==> config.mk <==
export PLATFORM = ihp-sg13g2
export DESIGN_NAME = mux_2_1_arbiter
export DESIGN_NICKNAME = d
export VERILOG_FILES = /design/src/rtl/mux_2_1_arbiter_pkg.sv /design/src/rtl/mux_2_1.sv /design/src/rtl/mux_2_1_arbiter.sv
export SDC_FILE = /design/constraint.sdc
export NUM_CORES = 1
export LEC_CHECK = 0
export BUFFER_PORTS_ARGS = -buffer_cell sg13g2_buf_2
export CAP_MARGIN = 10
export CORE_MARGIN = 20
export CORE_UTILIZATION = 49
export CTS_CLUSTER_SIZE = 4
export DETAILED_ROUTE_END_ITERATION = 8
export HOLD_SLACK_MARGIN = 0.02
export PLACE_DENSITY_LB_ADDON = 0.08
export SLEW_MARGIN = 15
export SYNTH_ARGS = -nofsm -noshare
export SYNTH_HDL_FRONTEND = slang
export SYNTH_SLANG_ARGS = --single-unit
export TNS_END_PERCENT = 100
==> constraint.sdc <==
create_clock -name clk -period 3 [get_ports clk]
set_clock_uncertainty 0.2 [all_clocks]
set_input_delay 0.6 -clock clk [delete_from_list [all_inputs] [get_ports clk]]
set_output_delay 0.6 -clock clk [all_outputs]
set_load 0.005 [all_outputs]
==> src/rtl/mux_2_1_arbiter_pkg.sv <==
// rtl/mux_2_1_arbiter_pkg.sv - shared state encodings and helpers for the two-port arbiter
package mux_2_1_arbiter_pkg;

  localparam int DEFAULT_BUS_WIDTH = 32;

  typedef enum logic [1:0] {
    ST_IDLE  = 2'd0,
    ST_BUSY0 = 2'd1,
    ST_BUSY1 = 2'd2
  } state_t;

  function automatic state_t busy_state(input logic owner);
    return owner ? ST_BUSY1 : ST_BUSY0;
  endfunction

endpackage

==> src/rtl/mux_2_1.sv <==
// rtl/mux_2_1.sv - two-input data mux, sel=1 picks in1
module mux_2_1 #(
  parameter int BUS_WIDTH = 32
) (
  input  logic                 sel,
  input  logic [BUS_WIDTH-1:0] in0,
  input  logic [BUS_WIDTH-1:0] in1,
  output logic [BUS_WIDTH-1:0] out
);

  assign out = sel ? in1 : in0;

endmodule

==> src/rtl/mux_2_1_arbiter.sv <==
// rtl/mux_2_1_arbiter.sv - round-robin, burst-locked arbiter for two valid/ready sources
module mux_2_1_arbiter
  import mux_2_1_arbiter_pkg::*;
#(
  parameter int BUS_WIDTH = DEFAULT_BUS_WIDTH
) (
  input  logic                 clk,
  input  logic                 rst,
  input  logic                 in0_valid,
  input  logic [BUS_WIDTH-1:0] in0_data,
  input  logic                 in0_last,
  output logic                 in0_ready,
  input  logic                 in1_valid,
  input  logic [BUS_WIDTH-1:0] in1_data,
  input  logic                 in1_last,
  output logic                 in1_ready,
  output logic                 out_valid,
  output logic [BUS_WIDTH-1:0] out_data,
  output logic                 out_last,
  input  logic                 out_ready,
  output logic                 grant,
  output logic                 busy
);

  state_t               state, state_nxt;
  logic                 prio;
  logic                 grant_nxt;
  logic                 can_load;
  logic                 load;
  logic                 cur_last;
  logic [BUS_WIDTH-1:0] mux_out;

  mux_2_1 #(.BUS_WIDTH(BUS_WIDTH)) u_mux (
    .sel (grant),
    .in0 (in0_data),
    .in1 (in1_data),
    .out (mux_out)
  );

  // The output slot is free when empty or being drained this cycle.
  assign can_load = ~out_valid | out_ready;
  assign cur_last = grant ? in1_last : in0_last;
  assign busy     = (state != ST_IDLE);

  always_comb begin
    state_nxt = state;
    grant_nxt = grant;
    in0_ready = 1'b0;
    in1_ready = 1'b0;
    load      = 1'b0;
    case (state)
      ST_IDLE: begin
        if (in0_valid & in1_valid) begin
          state_nxt = busy_state(prio);
          grant_nxt = prio;
        end else if (in0_valid) begin
          state_nxt = ST_BUSY0;
          grant_nxt = 1'b0;
        end else if (in1_valid) begin
          state_nxt = ST_BUSY1;
          grant_nxt = 1'b1;
        end
      end
      ST_BUSY0: begin
        in0_ready = can_load;
        load      = in0_valid & can_load;
        if (load & in0_last) state_nxt = ST_IDLE;
      end
      ST_BUSY1: begin
        in1_ready = can_load;
        load      = in1_valid & can_load;
        if (load & in1_last) state_nxt = ST_IDLE;
      end
      default: state_nxt = ST_IDLE;
    endcase
  end

  always_ff @(posedge clk or posedge rst) begin
    if (rst) begin
      state <= ST_IDLE;
      grant <= 1'b0;
      prio  <= 1'b0;
    end else begin
      state <= state_nxt;
      grant <= grant_nxt;
      // Priority flips to the other side only once a whole burst is done.
      if (load & cur_last) prio <= ~grant;
    end
  end

  always_ff @(posedge clk or posedge rst) begin
    if (rst) begin
      out_valid <= 1'b0;
      out_data  <= '0;
      out_last  <= 1'b0;
    end else if (load) begin
      out_valid <= 1'b1;
      out_data  <= mux_out;
      out_last  <= cur_last;
    end else if (out_valid & out_ready) begin
      out_valid <= 1'b0;
    end
  end

endmodule

==> impl_metrics.tcl, run 1 <==
set metrics [dict create \
    seq_area_frac_synth 0.5386 \
    critPathMostFrequentCell "sg13g2_buf_1" \
    cp_startpoint_kind "input pin" \
    fp.coreArea_sq_mm 0.006630 \
    critPathRequiredTime_ns 2.90 \
    cts_inserted_buffers 9 \
    final_period_minus_worst_setup_slack_ns 1.761 \
    gp_congestion 0.5651 \
    yosys.cell_types.count 22 \
    wire_per_inst_microns 27.35 \
    worstPathMaxFanout 8 \
    top_level_ports 109 \
    die_width_microns 124.0 \
    sum_of_routed_wire_length_over_all_layers_microns 7384 \
    worstPathCellList "buf_2, nand3b_1, a21oi_2, buf_1, buf_1, mux2_1" \
    syn-num-nets 214 \
    clock-root-buffer "sg13g2_buf_4" \
    yosys_warnings 1 \
    yosys-mux-area-fraction 0.3433 \
    synthSimpleGateAreaFrac 0.04882 \
    layout-area-overhead-vs-synth_pct 32.60 \
    cp_top_family "buffers and inverters" \
    start_util 0.5213 \
    synth_area_sq_mm 0.003456 \
    remaining_drcs 0 \
    syn_inst_count 143 \
    cts_setup_buffers 0 \
    global_route.usage.total 0.06637 \
    totalNegativeSetupSlack_ns 0 \
    finish.instance_area_sq_mm 0.004583 \
    peakVddDrop_uv 1992 \
    count_of_input_and_output_buffers 108 \
    vias 1409 \
    finalHoldViolCount 0 \
    initialDrtViolationCount 48 \
    cts.sinks 38 \
    cts_tree "done" \
    max_slew.worst_pin.slew_ns 0.2198 \
    fp.dieArea_sq_mm 0.01537 \
    final-instance-count-excl-fill 270 \
    period_share 0.5871 \
    standard_cell_with_the_maximum_stage_delay_on_the_critical_path "sg13g2_buf_1" \
    design.final.nets 341 \
    worstSetupEndpointType "flip-flop" \
    final_layout_size_suffix_gt1_frac 0.4593 \
    area_post_placement_sq_mm 0.004442 \
    placed_cells 259 \
    detailedRoute.firstPassIterationCount 4 \
    power-per-cell-area_mw_per_mm2 460.3 \
    detailed_place_hpwl_microns 6262 \
    syn_area_per_cell_sq_um 24.17 \
    filler_cell_count 327 \
    worstHoldPathType "reg2reg" \
    antenna_cells_inserted 0 \
    cts.htree.levels 3 \
    grt_start_max_net_pins 9 \
    initial_antenna_violation_count 0 \
    cts_resized 0 \
    max_slew_margin 0.9124 \
    die_h_microns 124.0 \
    post_detailed_route_via_to_cell_ratio 5.219 \
    ant_nets 0 \
    holdBufCountCts 0 \
    max_freq_mhz 567.8 \
    synth_seq_cells 38 \
    drv_fanout 0 \
    grt_first_pass_wirelength_microns 10890 \
    fin_worst_hold_slack_ns 0.1185 \
    largest_family_of_logic_cells_by_synthesized_area "multiplexers" \
    path_clk_slew_ns 0.04 \
    outcome "complete, no violations" \
    cp_slowest_stage_delay_ns 0.26 \
    max_cap_viol_count 0 \
    grt-ovfl-total 0 \
    rsz_0062_raised_after_global_routing "false" \
    rows 21 \
    number_of_global_route_vias_before_repair 1564 \
    criticalPathCategory "in2reg" \
    synth_xor_xnor_area_share 0 \
    finalMaxSlewViolations 0 \
    tapCellCount 0 \
    clk_latency_ns 0.21 \
    leakage_power_summed_over_all_cells_uw 0.1594 \
    setup_viol 0 \
    synth_compound_gate_area_share 0.02835 \
    cts_max_path_buffers 2 \
    arrival_ns 1.66 \
    path_buf_inv 3 \
]
[state kept, by name, indices dropped and copies added (netlist names)]
name and count:
out_data 32, grant 1, prio 1, out_valid 1, out_last 1, state 2
[logic make-up (layout without fill, tap and decap cells)]
group                  count (synthesis)  in the layout
AOI/OAI and AO/OA                      9              9
DFF                                   38             38
buffers and inverters                 14            141
and+or+nand+nor                       17             17
muxes                                 65             65
[synthesized netlist by cell type (all sizes together)]
library cell | n | share of area
nor2b | 1 | 0.0037
and3 | 1 | 0.0037
dfrbpq | 38 | 0.54
o21ai | 4 | 0.010
nand3 | 1 | 0.0026
nand3b | 2 | 0.0073
or2 | 2 | 0.0058
a21oi | 3 | 0.0094
and2 | 1 | 0.0026
buf | 7 | 0.030
nand2 | 4 | 0.0084
mux2 | 65 | 0.34
a221oi | 2 | 0.0084
nand2b | 1 | 0.0026
or4 | 1 | 0.0042
inv | 7 | 0.011
nor3 | 3 | 0.0079
[stage by stage]
stage               worst slack, ns  total power, uW  utilization
floorplan                     1.331             1623            -
global placement              1.031             1904       0.6700
detailed placement            1.011             1914       0.6700
CTS                           1.234             2137       0.6913
global route                  1.151             2226       0.6913
finish                        1.239             2110       0.6913
[path summary, 6_finish.rpt]
check,start,end,slack (ns),cells past startpoint
min reg2reg,out_data[24]$_DFFE_PP0P_,out_data[24]$_DFFE_PP0P_,0.12,1
max,in0_valid,out_data[26]$_DFFE_PP0P_,1.24,6
max reg2reg,state[0]$_DFFE_PP0P_,out_data[26]$_DFFE_PP0P_,1.43,5
max in group asynchronous,rst,prio$_DFFE_PP0P_,1.66,4
min,out_data[24]$_DFFE_PP0P_,out_data[24]$_DFFE_PP0P_,0.12,1
min in group asynchronous,rst,out_data[31]$_DFFE_PP0P_,0.42,2
[where the power goes]
group | total, uW | internal [uW] | switching, uW
sequential | 1120 | 1030 | 92.6
clock | 217 | 112 | 105
combinational | 768 | 496 | 272
total | 2110 | 1640 | 470
[layer usage]
metal,track usage,wire length (microns)
Metal2,0.1658,4035
Metal3,0.1069,3321
Metal4,0,27
Metal5,0,0
[layout by cell type, fill, tap and decap left out]
master | netlist | layout
sg13g2_a21oi_1 | 2 | 2
sg13g2_a21oi_2 | 1 | 1
sg13g2_a221oi_1 | 2 | 2
sg13g2_and2_1 | 1 | 1
sg13g2_and3_1 | 1 | 1
sg13g2_buf_1 | 2 | 15
sg13g2_buf_2 | 2 | 108
sg13g2_buf_4 | 0 | 9
sg13g2_dfrbpq_1 | 38 | 38
sg13g2_inv_1 | 7 | 9
sg13g2_mux2_1 | 61 | 61
sg13g2_mux2_2 | 4 | 4
sg13g2_nand2_1 | 4 | 4
sg13g2_nand2b_1 | 1 | 1
sg13g2_nand3_1 | 1 | 1
sg13g2_nand3b_1 | 2 | 2
sg13g2_nor2b_2 | 1 | 1
sg13g2_nor3_1 | 3 | 3
sg13g2_o21ai_1 | 4 | 4
sg13g2_or2_1 | 1 | 1
sg13g2_or2_2 | 1 | 1
sg13g2_or4_1 | 1 | 1
[final cells by class]
type	count	area [sq um]	area share
flip-flops and latches	38	1862	0.4062
clock inverters	2	10.89	0.002375
clock buffers	9	130.6	0.02850
multi-input cells	91	1453	0.3171
repair buffers	123	1089	0.2375
inverters	7	38.10	0.008314
No activity file was read; power rests on OpenSTA's default activity.
==> run 2: changes to the inputs <==
Settings changed: ABC_AREA set to 1, CORE_UTILIZATION 49 to 48.
Clock period 3 ns to 1.65 ns, I/O delays scaled along.
==> run 2 against run 1 <==
  * Total power rose by 79%
  * Clock power rose by 85%
  * Setup slack got worse by 0.86 ns
  * Cell area rose by 4.7%
  * Via count rose by 25%
  * Critical path type is now reg2reg
  * Sequential share of layout area fell by 1.8 points
  * Die area rose by 5.8%
  * Clock-buffer cell count did not move
  * Synthesized cell count rose by 51%
  * Synthesized area rose by 6.4%
==> impl_metrics.tcl, run 2 <==
set metrics [dict create \
    initialDrtViolationCount 53 \
    die_h_microns 127.5 \
    detailedRoute.firstPassIterationCount 4 \
    peakVddDrop_uv 9521 \
    seq_area_frac_synth 0.5062 \
    cts_max_path_buffers 2 \
    ant_nets 0 \
    syn_area_per_cell_sq_um 17.03 \
    post_detailed_route_via_to_cell_ratio 5.023 \
    critPathLaunch "state[0]$_DFFE_PP0P_" \
    synth_compound_gate_area_share 0.2171 \
    synth_xor_xnor_area_share 0 \
    start_util 0.5062 \
    cts_resized 0 \
    synth_largest_area_cell "sg13g2_dfrbpq_1" \
    syn_inst_count 216 \
    fin_total_pwr_uw 3773 \
    max_slew.worst_pin.slew_ns 0.2213 \
    synth.top_cell.area_share 0.5062 \
    final_layout_size_suffix_gt1_frac 0.4587 \
    top_level_ports 109 \
    synth_area_leaders "sg13g2_dfrbpq_1 51%, sg13g2_a21oi_2 12%, sg13g2_o21ai_1 8.9%" \
    worstHoldPathType "reg2reg" \
    largest_reg_flops 32 \
    vias 1763 \
    global_route.usage.total 0.06757 \
    antenna_cells_inserted 0 \
    holdBufCountCts 0 \
    grt-ovfl-total 0 \
    fin_worst_hold_slack_ns 0.09418 \
    layout.cells.most_common "sg13g2_buf_2" \
    cts_inserted_buffers 9 \
    finalCoreUtilization 0.6606 \
    rows 22 \
    rsz_0062_raised_after_global_routing "false" \
    cts_setup_buffers 0 \
    yosys-mux-area-fraction 0.004933 \
    largest_family_of_logic_cells_by_synthesized_area "compound AO/OA/AOI/OAI gates" \
    commonest_cells_in_the_netlist "38 x sg13g2_dfrbpq_1, 36 x sg13g2_o21ai_1, 32 x sg13g2_nand2b_1, 32 x sg13g2_nor2_1, 30 x sg13g2_a21oi_2" \
    final_period_minus_worst_setup_slack_ns 1.272 \
    fp.dieArea_sq_mm 0.01627 \
    syn-num-nets 287 \
    synth_area_sq_mm 0.003678 \
    synthMostInstantiatedCell "sg13g2_dfrbpq_1" \
    period_share 0.7712 \
    biggest_register "out_data" \
    gp_congestion 0.5345 \
    cts.htree.levels 3 \
    cp_startpoint_kind "flip-flop" \
    outcome "complete, no violations" \
    cts_tree "done" \
    path_clk_slew_ns 0.04 \
    worstSetupEndpointType "flip-flop" \
    max_cap_viol_count 0 \
    sum_of_routed_wire_length_over_all_layers_microns 7892 \
    die_width_microns 127.5 \
    cts.sinks 38 \
    synthSimpleGateAreaFrac 0.1880 \
    grt_first_pass_wirelength_microns 11840 \
    clock-root-buffer "sg13g2_buf_4" \
    remaining_drcs 0 \
    most-common-layout-cells "111 x sg13g2_buf_2, 38 x sg13g2_dfrbpq_1, 36 x sg13g2_o21ai_1, 32 x sg13g2_nand2b_1, 32 x sg13g2_nor2_1" \
    leakage_power_summed_over_all_cells_uw 0.1852 \
    critPathRequiredTime_ns 1.55 \
    arrival_ns 1.17 \
    synth_seq_cells 38 \
    tapCellCount 0 \
    count_of_input_and_output_buffers 108 \
    fp.coreArea_sq_mm 0.007265 \
    worst-r2r-setup-slack_ns 0.38 \
    drv_fanout 0 \
    crit-reg2reg-launch "state[0]$_DFFE_PP0P_" \
    most_common_flop_cell_mapped_by_yosys "sg13g2_dfrbpq_1" \
    power-per-cell-area_mw_per_mm2 786.2 \
    grt_start_max_net_pins 9 \
    totalNegativeSetupSlack_ns 0 \
    max_slew_margin 0.9117 \
    number_of_global_route_vias_before_repair 1879 \
    yosys.cell_types.count 19 \
    clk_latency_ns 0.22 \
    initial_antenna_violation_count 0 \
    setup_viol 0 \
    worstPathMaxFanout 8 \
    design.final.nets 422 \
    yosys_warnings 1 \
    hp-start "prio$_DFFE_PP0P_" \
    detailed_place_hpwl_microns 6700 \
    criticalPathCategory "reg2reg" \
    layout-area-overhead-vs-synth_pct 30.49 \
    finalHoldViolCount 0 \
    biggestRegsByFlops "out_data: 32 flops, state: 2 flops" \
    wire_per_inst_microns 22.48 \
    finalMaxSlewViolations 0 \
    max_freq_mhz 785.9 \
]
## run 2: report_power, final
part / switching [uW] / total (uW) / internal, uW
logic: 764 / 1410 / 646
registers: 139 / 1960 / 1820
clock network: 199 / 402 / 203
total: 1100 / 3770 / 2670
## run 2: kinds of logic after synthesis
group,Yosys count
muxes,1
buffers and inverters,24
and+or+nand+nor,83
DFF,38
AOI/OAI and AO/OA,70
## run 2: worst paths after layout
check | endpoint | cells after the start
min in group asynchronous | out_data[14]$_DFFE_PP0P_ | 3
max in group asynchronous | state[0]$_DFFE_PP0P_ | 3
hold reg to reg | prio$_DFFE_PP0P_ | 2
setup / recovery | out_data[10]$_DFFE_PP0P_ | 8
setup reg to reg | out_data[10]$_DFFE_PP0P_ | 8
hold / removal | prio$_DFFE_PP0P_ | 2
## run 2: routing by layer
| metal | share of wire | global-route usage | wire length (microns) | vias up |
|---|---|---|---|---|
| Metal3 | 0.44 | 0.1082 | 3466 | 20 |
| Metal1 | - | - | - | 1018 |
| Metal5 | 0 | 0 | 0 | - |
| Metal2 | 0.55 | 0.1696 | 4341 | 725 |
| Metal4 | 0.011 | 0 | 83 | 0 |
## run 2: through the flow
step / worst slack [ns] / cell area (sq um) / instances
after global routing: 0.2767 / 4799 / 351
after floorplan: 0.2513 / 3678 / 216
final: 0.3775 / 4799 / 351
after global placement: 0.2240 / 4658 / 340
after detailed placement: 0.1738 / 4658 / 340
after CTS: 0.3745 / 4799 / 351
## run 2: final cells by class
type / count / area [sq um]
clock inverters: 2 / 10.89
repair buffers: 138 / 1227
flip-flops and latches: 38 / 1862
multi-input cells: 154 / 1508
clock buffers: 9 / 130.6
inverters: 10 / 61.69
fillers: 377 / 2466
## run 2: worst max-delay path, stage by stage (launching register included)
cell             delay (ns)
sg13g2_dfrbpq_1        0.20
sg13g2_inv_2           0.04
sg13g2_nor2_2          0.07
sg13g2_nand3_1         0.13
sg13g2_nand2_2         0.13
sg13g2_buf_8           0.11
sg13g2_buf_1           0.15
sg13g2_nor2_1          0.07
sg13g2_a21oi_2         0.05
==> run 3: changes to the inputs <==
Settings changed: CORE_UTILIZATION 48 to 43.
Clock period 1.65 ns to 1.1 ns, I/O delays scaled along.
==> run 3 against run 2 <==
  * The run now ends with negative setup slack unresolved
  * Worst hold slack worse by 0.064 ns
  * Utilization is 5.9 points higher
  * Cell area is 20% higher
  * Register-to-register slack worse by 0.49 ns
  * Clock-buffer cell count unchanged
  * Wire length up 12%
  * Sequential cell count unchanged
  * Combinational power is 130% higher
  * Critical path depth is the same
  * Global-route usage rose by 0.25 points
  * Setup slack got worse by 0.49 ns
==> impl_metrics.tcl, run 3 (synthesis gave the netlist of run 2 again) <==
set metrics [dict create \
    design.final.nets 453 \
    global_route.usage.total 0.07009 \
    peakVddDrop_uv 14640 \
    register_to_register_path_depth 8 \
    r2r-end "out_data[2]$_DFFE_PP0P_" \
    vias 1921 \
    hp-start "in1_data[11]" \
    leakage_power_summed_over_all_cells_uw 0.2005 \
    top_level_ports 109 \
    arrival_ns 1.12 \
    layout-area-overhead-vs-synth_pct 56.68 \
    initial_antenna_violation_count 0 \
    sum_of_routed_wire_length_over_all_layers_microns 8861 \
    tapCellCount 0 \
    grt_first_pass_wirelength_microns 13350 \
    die_width_microns 132.5 \
    detailedRoute.firstPassIterationCount 4 \
    grt-ovfl-total 0 \
    placed_cells 351 \
    final_period_minus_worst_setup_slack_ns 1.216 \
    cts.sinks 38 \
    violations "negative setup slack" \
    cp_startpoint_kind "flip-flop" \
    critPathRequiredTime_ns 1.00 \
    crit-reg2reg-launch "state[1]$_DFFE_PP0P_" \
    number_of_global_route_vias_before_repair 2007 \
    detailed_place_hpwl_microns 6970 \
    finalMaxSlewViolations 0 \
    biggest_register "out_data" \
    largest_reg_flops 32 \
    antenna_cells_inserted 0 \
    cts_inserted_buffers 9 \
    max_slew.worst_pin.slew_ns 0.1415 \
    worstHoldPathType "in2reg" \
    criticalPathCategory "reg2reg" \
    remaining_drcs 0 \
    fp.coreArea_sq_mm 0.008012 \
    final-instance-count-excl-fill 382 \
    grt_start_max_net_pins 9 \
    cts.htree.levels 3 \
    rsz_0062_raised_after_global_routing "true" \
    outcome "complete, but fails checks" \
    path_clk_slew_ns 0.04 \
    setup_viol 37 \
    wire_per_inst_microns 23.20 \
    worstPathMaxFanout 8 \
    power-per-cell-area_mw_per_mm2 1189 \
    count_of_input_and_output_buffers 108 \
    die_h_microns 132.5 \
    clock-root-buffer "sg13g2_buf_4" \
    max_slew_margin 0.9436 \
    finalHoldViolCount 0 \
    max_cap_viol_count 0 \
    start_util 0.4590 \
    biggestRegsByFlops "out_data: 32 flops, state: 2 flops" \
    layout.cells.most_common "sg13g2_buf_2" \
    post_detailed_route_via_to_cell_ratio 5.029 \
    rows 23 \
    drv_fanout 0 \
    fin_worst_hold_slack_ns 0.02975 \
    gp_congestion 0.5462 \
    ant_nets 0 \
    finalCoreUtilization 0.7192 \
    clk_latency_ns 0.23 \
    final_layout_size_suffix_gt1_frac 0.5942 \
    hold_path_end "out_data[11]$_DFFE_PP0P_" \
    setup_slack_ns -0.1162 \
    placement.setup.worst_slack_ns -0.1086 \
    max_freq_mhz 822.2 \
    cts_max_path_buffers 2 \
    timing.hold.worst_path_depth 3 \
    worstSetupEndpointType "flip-flop" \
    most-common-layout-cells "117 x sg13g2_buf_2, 36 x sg13g2_o21ai_1, 35 x sg13g2_dfrbpq_1, 32 x sg13g2_nand2b_1, 31 x sg13g2_a21oi_2" \
    initialDrtViolationCount 87 \
    cts_tree "done" \
    fp.dieArea_sq_mm 0.01755 \
    period_share 1.106 \
    worst-r2r-setup-slack_ns -0.12 \
]
run 3: cell types whose count changed in the layout (fill, tap and decap cells not counted), sizes merged:
| cell | delta |
|---|---|
| buf | +26 |
| dlygate4sd3 | +5 |
run 3: how the worst max path moves through the flow:
stage	startpoint	end	slack, ns	cells after the start
global route	state[1]$_DFFE_PP0P_	out_data[2]$_DFFE_PP0P_	-0.18	8
floorplan	out_ready	out_data[0]$_DFFE_PP0P_	0.07	7
detailed placement	out_ready	out_data[2]$_DFFE_PP0P_	-0.11	9
CTS	state[1]$_DFFE_PP0P_	in1_ready	-0.07	5
finish	state[1]$_DFFE_PP0P_	out_data[2]$_DFFE_PP0P_	-0.12	8
global placement	out_ready	out_data[28]$_DFFE_PP0P_	-0.08	9
run 3: worst max-delay path, cell delays in order (launching register included):
cell and delay [ns]:
sg13g2_dfrbpq_2 0.19, sg13g2_buf_1 0.07, sg13g2_nor2_2 0.06, sg13g2_nand3_1 0.13, sg13g2_nand2_2 0.14, sg13g2_buf_8 0.13
sg13g2_buf_16 0.08, sg13g2_nor2_2 0.03, sg13g2_a21oi_2 0.05
run 3: final cells by class:
class | count | area [sq um]
clock inverters | 2 | 10.89
flip-flops and latches | 38 | 1867
inverters | 10 | 63.50
clock buffers | 9 | 130.6
repair buffers | 169 | 2072
multi-input cells | 154 | 1618
fillers | 369 | 2250
run 3: metal layers:
metal / wire length [microns] / vias up / global-route usage / part of all wire
Metal5: 0 / - / 0 / 0
Metal4: 71 / 0 / 0 / 0.0080
Metal3: 3865 / 17 / 0.1093 / 0.44
Metal2: 4924 / 830 / 0.1800 / 0.56
Metal1: - / 1074 / - / -
run 3: through the flow:
stage               TNS (ns)  area (sq um)  power (uW)
floorplan                  0          3680        4376
global placement      -1.879          5053        5552
detailed placement    -2.428          5053        5607
CTS                   -1.001          5630        6746
global route          -5.699          5763        7256
finish                -3.225          5763        6852
run 3: timing repair:
item	in CTS	in global routing
endpoints found under the hold margin	4	2
setup buffers	12	6
endpoints found under the setup margin	31	38
hold buffers	3	2
pin swaps	2	7
resized for setup	47	14
run 3: report_power, final:
part	switching [uW]	internal, uW
sequential	254	2750
clock	308	305
combinational	1380	1860
total	1940	4910
